===== src/rtl/rename_stage.sv =====
// Multi-lane register-rename stage: allocates physical destinations, maps sources through
// a speculative RAT with in-group forwarding, tracks ready bits, recycles on commit, restores on flush.
module rename_stage #(
  parameter int WIDTH        = 4,
  parameter int ARCH_REGS    = 10,
  parameter int PHYS_REGS    = 32,
  parameter int ROB_DEPTH    = 32,
  parameter int CMPLT_PORTS  = 6,
  parameter int COMMIT_PORTS = 4,
  localparam int ARCH_W = 4,
  localparam int PR_W   = $clog2(PHYS_REGS),
  localparam int ROB_W  = $clog2(ROB_DEPTH),
  localparam int OUT_W  = 4 + 4*PR_W + 2 + 4 + ROB_W + 1
) (
  input  logic                           clk,
  input  logic                           rst,
  input  logic [24*WIDTH-1:0]            in_ops,
  input  logic [WIDTH-1:0]               in_valid,
  output logic [WIDTH-1:0]               in_ready,
  input  logic [ROB_W-1:0]               rob_tail,
  input  logic [ROB_W:0]                 rob_free,
  input  logic [CMPLT_PORTS-1:0]         cmplt_valid,
  input  logic [PR_W*CMPLT_PORTS-1:0]    cmplt_pr,
  input  logic [COMMIT_PORTS-1:0]        commit_valid,
  input  logic [ARCH_W*COMMIT_PORTS-1:0] commit_arch,
  input  logic [PR_W*COMMIT_PORTS-1:0]   commit_pr,
  input  logic [PR_W*COMMIT_PORTS-1:0]   commit_old_pr,
  input  logic                           flush,
  output logic [WIDTH-1:0]               out_valid,
  output logic [OUT_W*WIDTH-1:0]         out_ops,
  input  logic                           out_ready
);

  localparam logic [ARCH_W-1:0] ARCH_LAST = ARCH_W'(ARCH_REGS - 1);

  logic [PR_W-1:0]      spec_rat [ARCH_REGS];
  logic [PR_W-1:0]      cmt_rat  [ARCH_REGS];
  logic [PR_W-1:0]      rat_nxt  [ARCH_REGS];
  logic [PR_W-1:0]      cmt_nxt  [ARCH_REGS];
  logic [PHYS_REGS-1:0] free_vec, ready_vec;
  logic [PHYS_REGS-1:0] alloc_mask, cmplt_mask, commit_free_mask, mapped_mask;
  logic [OUT_W*WIDTH-1:0] ops_nxt;
  logic                 load, chain, pick_ok, s0_rdy, s1_rdy;
  logic [PR_W-1:0]      pick, s0_pr, s1_pr, old_pr, dst_pr;
  logic [23:0]          op;
  logic [ARCH_W-1:0]    dst_a, s0_a, s1_a;
  logic [(1<<ARCH_W)-1:0] written;
  logic [ROB_W-1:0]     rob_idx;
  logic [WIDTH-1:0]     unused_rsvd;

  // Handshake: in_ready[i] means lane i is consumed this cycle (prefix of in_valid);
  // out_valid is a registered group that downstream takes whole when out_ready is high.
  assign load = !flush && (out_valid == '0 || out_ready);

  always_comb begin
    cmplt_mask = '0;
    for (int p = 0; p < CMPLT_PORTS; p++)
      if (cmplt_valid[p]) cmplt_mask[cmplt_pr[p*PR_W +: PR_W]] = 1'b1;
  end

  // Commits apply in ascending port order so a later port wins on the same arch reg.
  always_comb begin
    cmt_nxt          = cmt_rat;
    commit_free_mask = '0;
    mapped_mask      = '0;
    for (int p = 0; p < COMMIT_PORTS; p++) begin
      if (commit_valid[p]) begin
        if (commit_arch[p*ARCH_W +: ARCH_W] <= ARCH_LAST)
          cmt_nxt[commit_arch[p*ARCH_W +: ARCH_W]] = commit_pr[p*PR_W +: PR_W];
        commit_free_mask[commit_old_pr[p*PR_W +: PR_W]] = 1'b1;
      end
    end
    for (int a = 0; a < ARCH_REGS; a++) mapped_mask[cmt_nxt[a]] = 1'b1;
  end

  always_comb begin
    rat_nxt     = spec_rat;
    alloc_mask  = '0;
    written     = '0;
    in_ready    = '0;
    ops_nxt     = '0;
    unused_rsvd = '0;
    chain       = load;
    op = '0; dst_a = '0; s0_a = '0; s1_a = '0;
    pick = '0; pick_ok = 1'b0; s0_pr = '0; s1_pr = '0; old_pr = '0; dst_pr = '0;
    s0_rdy = 1'b0; s1_rdy = 1'b0; rob_idx = '0;
    for (int i = 0; i < WIDTH; i++) begin
      op             = in_ops[i*24 +: 24];
      unused_rsvd[i] = op[0];
      dst_a = op[19:16];
      s0_a  = op[15:12];
      s1_a  = op[11:8];
      // Descending scan so the last hit is the lowest-index free reg not yet taken.
      pick_ok = 1'b0;
      pick    = '0;
      for (int r = PHYS_REGS-1; r >= 0; r--) begin
        if (free_vec[r] && !alloc_mask[r]) begin
          pick_ok = 1'b1;
          pick    = PR_W'(r);
        end
      end
      chain = chain && in_valid[i] && ((ROB_W+1)'(i+1) <= rob_free) && (!op[3] || pick_ok);
      if (chain) begin
        in_ready[i] = 1'b1;
        s0_pr  = (s0_a <= ARCH_LAST) ? rat_nxt[s0_a] : '0;
        s1_pr  = (s1_a <= ARCH_LAST) ? rat_nxt[s1_a] : '0;
        old_pr = (dst_a <= ARCH_LAST) ? rat_nxt[dst_a] : '0;
        s0_rdy = !op[2] || (!written[s0_a] && (ready_vec[s0_pr] || cmplt_mask[s0_pr]));
        s1_rdy = !op[1] || (!written[s1_a] && (ready_vec[s1_pr] || cmplt_mask[s1_pr]));
        dst_pr  = op[3] ? pick : '0;
        rob_idx = rob_tail + ROB_W'(i);
        if (op[3]) begin
          alloc_mask[pick] = 1'b1;
          written[dst_a]   = 1'b1;
          if (dst_a <= ARCH_LAST) rat_nxt[dst_a] = pick;
        end
        ops_nxt[i*OUT_W +: OUT_W] = {op[23:20], dst_pr, s0_pr, s1_pr, old_pr,
                                     s0_rdy, s1_rdy, op[7:4], rob_idx, op[3]};
      end
    end
  end

  always_ff @(posedge clk) begin
    if (rst) begin
      for (int a = 0; a < ARCH_REGS; a++) begin
        spec_rat[a] <= PR_W'(a);
        cmt_rat[a]  <= PR_W'(a);
      end
      for (int r = 0; r < PHYS_REGS; r++) free_vec[r] <= (r >= ARCH_REGS);
      ready_vec <= '1;
      out_valid <= '0;
      out_ops   <= '0;
    end else begin
      cmt_rat <= cmt_nxt;
      if (flush) begin
        spec_rat  <= cmt_nxt;
        free_vec  <= ~mapped_mask;
        ready_vec <= ready_vec | mapped_mask | cmplt_mask;
        out_valid <= '0;
      end else begin
        spec_rat  <= rat_nxt;
        free_vec  <= (free_vec & ~alloc_mask) | commit_free_mask;
        ready_vec <= (ready_vec & ~alloc_mask) | cmplt_mask;
        if (load) begin
          out_valid <= in_ready;
          out_ops   <= ops_nxt;
        end
      end
    end
  end

endmodule


===== config.mk =====
export PLATFORM = ihp-sg13g2
export DESIGN_NAME = rename_stage
export DESIGN_NICKNAME = d
export VERILOG_FILES = /design/src/rtl/rename_stage.sv
export SDC_FILE = /design/constraint.sdc
export NUM_CORES = 2
export LEC_CHECK = 0
export BUFFER_PORTS_ARGS = -buffer_cell sg13g2_buf_2
export CORE_MARGIN = 24
export CORE_UTILIZATION = 30
export CTS_BUF_LIST = sg13g2_buf_8 sg13g2_buf_16
export DETAILED_ROUTE_END_ITERATION = 6
export HOLD_SLACK_MARGIN = 0.02
export PLACE_DENSITY_LB_ADDON = 0.3
export SYNTH_ARGS = -nofsm -noshare
export SYNTH_HDL_FRONTEND = slang
export SYNTH_SLANG_ARGS = --single-unit

===== constraint.sdc =====
create_clock -name clk -period 7.5 [get_ports clk]
set_clock_uncertainty 0.1 [all_clocks]
set_input_delay 1.5 -clock clk [delete_from_list [all_inputs] [get_ports clk]]
set_output_delay 1.5 -clock clk [all_outputs]
set_load 0.03 [all_outputs]

# ---- Yosys cells after proc, flatten, opt, wreduce, memory -nomap -nowiden
# Memories as Yosys holds them, arrays and structs flattened.
# Index checks and enable logic that the tools add are counted.
# W data, S select, Z words.
dict set report totals {
  regBits 312
  romBits 32
  n_memories 2
  inputBits 211
}
dict set report classes {
  n_mux 487
  addsub 3
  bitwise 47
  n_lt_le_gt_ge 114
  reduce_logical 293
}
# memory words width read_ports rd_ports_with_merged_regs write_ports line
set mem_list {}
lappend mem_list {{(name not given)} 16 1 1 0 0 109} ;# s1_rdy = !op[1] || (!written[s1_a] && (ready_vec[s1_pr] || cmplt_mask[s1_pr]));
lappend mem_list {{(name not given)} 16 1 1 0 0 108} ;# s0_rdy = !op[2] || (!written[s0_a] && (ready_vec[s0_pr] || cmplt_mask[s0_pr]));
# op count
set ops {}
lappend ops {{$mux W50} 21}
lappend ops {{$mux W5} 176}
lappend ops {{$or A32 B32 Y32} 24}
lappend ops {{$mux W32} 20}
lappend ops {{$bwmux W50} 8}
lappend ops {{$bmux W5 S4} 12}
lappend ops {{$lt A5 B6 Y1 const B} 32}
lappend ops {{$mux W1} 183}
lappend ops {{$demux W5 S4} 8}
lappend ops {{$logic_and A1 B1 Y1} 152}
lappend ops {{$mux W36} 4}
lappend ops {{$demux W1 S5} 24}
lappend ops {{$ge A5 B1 Y1 const B} 24}
lappend ops {{$logic_not A1 Y1} 117}
lappend ops {{$mux W16} 6}
lappend ops {{$bmux W1 S5} 16}
lappend ops {{$ge A5 B5 Y1 const B} 16}
lappend ops {{$not A4 Y5} 16}
lappend ops {{$and A32 B32 Y32} 2}
lappend ops {{$le A4 B4 Y1 const B} 16}
lappend ops {{$not A32 Y32} 2}
lappend ops {{$lt A4 B5 Y1 const B} 11}
lappend ops {{$lt A5 B1 Y1 const B} 8}
lappend ops {{$or A16 B16 Y16} 2}
lappend ops {{other kinds (13)} 44}

# ---- Longest topological paths before layout
dict set report logic_depth {
  word_depth 165
  ltp_mapped 42
  ltp_nobuf 25
}

# ---- Worst setup path after synthesis
# Ideal clock, no wire load.
dict set report synth_timing {
  path_type {in2out}
  from {in flush}
  to {out in_ready[3]}
  t_arrival_ns 5.209
  path_buffers 14
  path_stages 34
  path_slack_ns 0.691
  cell_sequence {buf_2 -> a21oi_1 -> buf_2 -> nand2_1 -> nor4_1 -> nand4_1 -> buf_2 -> and2_1 -> nor4_1 -> a221oi_1 -> buf_2 -> o21ai_1 -> buf_4 -> nand2_1 -> buf_4 -> or3_1 -> buf_1 -> a221oi_1 -> buf_2 -> nand4_1 -> buf_4 -> nor4_2 -> and2_1 -> buf_8 -> nand3_1 -> buf_4 -> a221oi_1 -> nand4_1 -> nor3_2 -> a21o_2 -> buf_8 -> inv_4 -> buf_2 -> buf_1}
}
dict set report synth_between {
  elab_chain_cells 125
  elab_cells_between_ends 387
}
# item line
set synth_rtl {}
lappend synth_rtl {{start, declared} 28} ;# input logic flush,
lappend synth_rtl {{$logic_not A1 Y1 (*)} 53} ;# assign load = !flush && (out_valid == '0 || out_ready);
lappend synth_rtl {{$logic_and A1 B1 Y1 (*)} 53}
lappend synth_rtl {{$logic_and A1 B1 Y1 (*) (3 in a row)} 102} ;# chain = chain && in_valid[i] && ((ROB_W+1)'(i+1) <= rob_free) && (!op[3] || pick_ok);
lappend synth_rtl {{$mux W32} 103} ;# if (chain) begin
lappend synth_rtl {{$logic_not A1 Y1} 97} ;# if (free_vec[r] && !alloc_mask[r]) begin
lappend synth_rtl {{$logic_and A1 B1 Y1} 97}
lappend synth_rtl {{$mux W5 (32 in a row)} 97}
lappend synth_rtl {{$lt A5 B6 Y1 (implied by the code) or $ge A5 B1 Y1 (tied branches)} 113} ;# alloc_mask[pick] = 1'b1;
lappend synth_rtl {{[... 46 more ...]} --}
lappend synth_rtl {{$mux W32} 103}
lappend synth_rtl {{$logic_not A1 Y1} 97}
lappend synth_rtl {{$logic_and A1 B1 Y1} 97}
lappend synth_rtl {{$mux W1 (32 in a row)} 97}
lappend synth_rtl {{$logic_or A1 B1 Y1} 102}
lappend synth_rtl {{$logic_and A1 B1 Y1 (*)} 102}
lappend synth_rtl {{named net chain} 43} ;# logic load, chain, pick_ok, s0_rdy, s1_rdy;
lappend synth_rtl {{$mux W1 (*)} 103}
lappend synth_rtl {{end, declared} 19} ;# output logic [WIDTH-1:0] in_ready,
# The timed path passes the listed nets; every way through them passes the cells marked *.

# ---- Worst setup path after layout
dict set report layout_timing {
  from {in rob_free[5]}
  to {out in_ready[3]}
}
dict set report layout_between {
  elab_chain_cells 123
  elab_cells_between_ends 388
}
# item line
set layout_rtl {}
lappend layout_rtl {{start, declared} 21} ;# input logic [ROB_W:0] rob_free,
lappend layout_rtl {{$le A1 B6 Y1} 102}
lappend layout_rtl {{$logic_and A1 B1 Y1 (2 in a row)} 102}
lappend layout_rtl {{$mux W32} 103}
lappend layout_rtl {{$logic_not A1 Y1} 97}
lappend layout_rtl {{$logic_and A1 B1 Y1} 97}
lappend layout_rtl {{$mux W5 (32 in a row)} 97}
lappend layout_rtl {{$lt A5 B6 Y1 (implied by the code) or $ge A5 B1 Y1 (tied branches)} 113}
lappend layout_rtl {{$logic_and A1 B1 Y1 (implied by the code)} 113}
lappend layout_rtl {{[... 44 more ...]} --}
lappend layout_rtl {{$mux W32} 112} ;# if (op[3]) begin
lappend layout_rtl {{$mux W32} 103}
lappend layout_rtl {{$logic_not A1 Y1} 97}
lappend layout_rtl {{$logic_and A1 B1 Y1} 97}
lappend layout_rtl {{$mux W1 (32 in a row)} 97}
lappend layout_rtl {{$logic_or A1 B1 Y1} 102}
lappend layout_rtl {{$logic_and A1 B1 Y1 (*)} 102}
lappend layout_rtl {{$mux W1 (*)} 103}
# Mark *: on every way between the ends. The rest lies on a longest branch, timed or not.

==> PnR_summary.wiki <==
{| class="wikitable"
! Metric !! Value
|-
| 1st-pass router iterations || 5
|-
| Number of standard cells in the final layout excluding fillers || 5,725
|-
| Antenna cell count || 0
|-
| Num CTS Buffers || 48
|-
| Hold path start || out_ops[99]
|-
| Final worst-path setup slack || 146.3 ps
|-
| Number of library cell types mapped by synthesis || 40
|-
| Final critical-path share of the clock period || 98.05%
|-
| Startpoint of the worst register-to-register path || free_vec[4]
|-
| Cell row count || 126
|-
| Worst-path fanout max || 8
|-
| Max-slew violation total from the final report || 0
|-
| Fmax || 136.0 MHz
|-
| Count of yosys warnings during synthesis || 1
|-
| Worst setup slack after placement || 16.77 ps
|-
| Clk root buf || buf_16
|-
| Net count of the finished layout || 5,937
|-
| Clk pin slew, worst setup/hold paths || 20 ps
|-
| Most Frequent Cell on Critical Path || buf_2
|-
| Hold buffer count at cts || 0
|-
| Uppermost routed layer || Metal5
|-
| Antenna Nets Post-Route || 0
|-
| Die W || 528.5 um
|-
| Filler instances || 15,630
|-
| Maximum number of pins on one net before global-route repair || 9
|-
| Transition time at the pin with the least slew margin || 974.4 ps
|-
| Top area cells in the synthesized netlist || dfrbpq_1 (22%), mux4_1 (10%), buf_1 (8.2%)
|-
| Depth of the most critical reg-to-reg path || 36
|-
| Area of the core || 228,800 sq um
|-
| Share of post-route cells with drive strength above 1 || 8.978%
|-
| Metal3 WL post-DR || 138,800 um
|-
| Post-Synthesis Cell Area || 69,260 sq um
|-
| Worst reg2reg path endpoint || spec_rat[25]
|-
| Buffers from clock root to sink, at most || 3
|-
| Aggregate global routing overflow || 0
|-
| Violation count after the first detailed-routing iteration || 4,687
|-
| Routed WL per cell || 47.67 um
|-
| Post-detailed-routing wire length || 272,900 um
|-
| Flops & latches, synth || 312
|-
| Maxcap violations || 0
|-
| Global-route wire length before repair || 369,400 um
|-
| Leakage component of the power || 9.969 uW
|-
| Worst min path class || flop to flop
|-
| Average cell area after synthesis || 12.77 sq um
|-
| Kind of start point of the critical path || input port
|-
| Count of final setup violators || 0
|-
| Library cell occupying the most area in the post-synthesis netlist || dfrbpq_1
|-
| Vias in the first global route || 41,440
|-
| Routed vias || 43,800
|-
| Hold Path Sink || out_ops[99]
|-
| Crit Path Class || input port to output port
|-
| Register-to-register setup slack || 1330 ps
|-
| Number of antenna violations at the first check in global routing || 1
|-
| Remaining routing DRC violations || 0
|-
| Area fraction of the dominant cell type after synthesis || 22.07%
|-
| Sequential element share of the synthesized area || 22.07%
|-
| N_taps || 0
|-
| Worst endpoint required time || 5900 ps
|-
| Effective utilization at floorplan || 30.27%
|-
| Buf+Inv Stages, Crit Path || 12
|-
| Status || finished, final reports clean
|-
| PortBufs || 358
|-
| IO Pins || 363
|-
| Total global routing track utilization || 12.04%
|-
| Most used cells in the layout excluding fill and tap cells || nor2_1 (529), buf_1 (517), a22oi_1 (456), o21ai_1 (432), nand2_1 (426)
|-
| Kind of cell adding the most delay to the critical path || compound AO/OA/AOI/OAI gates
|-
| Cell count after synthesis || 5,426
|-
| Worst rel slew slack || 61.14%
|-
| Vertical extent of the die || 528.5 um
|-
| Clock latency of the later-clocked register in the worst-skew pair || 300 ps
|-
| TritonCTS clock tree || done
|-
| Peak per-stage delay on the critical path || 220 ps
|-
| Detail Placement HPWL || 228,100 um
|-
| Worst hold path depth || 2
|-
| Type of element capturing the critical path || output port
|-
| RD Place Congestion || 0.6367
|-
| Number of stages on the worst setup path || 32
|-
| Max-fanout violation count || 0
|-
| Peak supply drop || 3987 uV
|-
| Die area || 279,300 sq um
|-
| Area Overhead vs Synth || 5.467%
|-
| Cells after DPL || 5,639
|-
| Most common cell after layout, fill and taps aside || nor2_1
|-
| Power density relative to cell area || 75.85 nW/um^2
|-
| H-tree depth || 3
|-
| Detailed-routed wire length on Metal4 || 24,640 um
|-
| Clk sink count || 312
|-
| Routed length on Metal2 || 105,400 um
|-
| Vias per cell || 7.651
|-
| Data arrival, critical path || 5750 ps
|-
| Final hold viol count || 0
|-
| Min Clock Period, post-route || 7354 ps
|-
| Slowest CP cell || nand4_1
|}
-- registers in the layout, summed over array words and instances, names as in the netlist --
name and count:
ready_vec 32, free_vec 32, out_valid 4, out_ops 144, spec_rat 50, cmt_rat 50
-- per-layer routing --
| layer | global-route usage (%) | vias to the layer above |
|---|---|---|
| Metal4 | 1.377 | 266 |
| Metal2 | 23.98 | 20830 |
| Metal3 | 22.46 | 2982 |
| Metal1 | - | 19730 |
| Metal5 | 0.4430 | - |
-- per-stage QoR --
step	area [sq um]	setup TNS [ps]	util [%]	total power, uW	hold WS [ps]
global placement	70420	0	30.77	3947	189.5
detailed placement	70420	0	30.77	3950	190.2
finish	73050	0	31.92	5541	194.5
floorplan	71520	0	-	3482	175.1
CTS	72650	0	31.75	5447	197.1
global route	73050	-21.71	31.92	5688	208.6
-- cells by family after synthesis --
family,count (synthesis),synth area share (%)
AOI/OAI and AO/OA,1361,20.19
xor gates and xnor gates,20,0.4192
buffers and inverters,1131,13.03
DFF,312,22.07
muxes,427,16.61
other,1,0.01048
and+or+nand+nor,2174,27.66
-- tightest hold or removal path: cells and delay by family, from the launching register on --
kind | cells | cell delay (ps)
AO/OA/AOI/OAI | 1 | 50
AND/OR/NAND/NOR | 1 | 40
flip-flops | 1 | 170
-- power breakdown --
group / internal, uW / switching (uW)
logic: 560 / 1140
registers: 2270 / 47.1
clock network: 951 / 561
total: 3780 / 1750
-- final cells by class --
cell class                      instances  area, sq um  area share, %
Sequential cell                       312        15280          20.92
Multi-Input combinational cell       3982        45020          61.63
Tie cell                              312         2264          3.100
Timing Repair Buffer                  912         7392          10.12
Clock buffer                           49         2223          3.043
Inverter                              158        869.1          1.190
-- cells in the mapped netlist (all sizes together) --
library cell,n
a21o,83
a21oi,304
a221oi,86
a22oi,456
and2,200
and3,40
and4,27
buf,973
dfrbpq,312
inv,158
mux2,239
mux4,188
nand2,431
nand2b,138
nand3,127
nand3b,27
nand4,93
nor2,542
nor2b,121
nor3,243
nor4,88
o21ai,432
or2,58
or3,16
or4,23
tiehi,1
xnor2,18
xor2,2
-- worst max-delay path by stage --
stage                     start           to  slack, ps
floorplan                 flush  in_ready[3]        690
global placement      in_ops[3]  in_ready[3]         90
detailed placement    in_ops[3]  in_ready[3]         20
CTS                   in_ops[3]  in_ready[3]          2
global route        rob_free[4]  in_ready[3]        -20
finish              rob_free[5]  in_ready[3]        150
-- repair_timing --
item                                    CTS  global route
cloned                                    0             0
endpoints found under the setup margin    1             1
resized for setup                         0            23
hold endpoints to repair                  0             0
setup buffers                             0            37
pin swaps                                 1            26
Power figures use the tool's default switching activity.
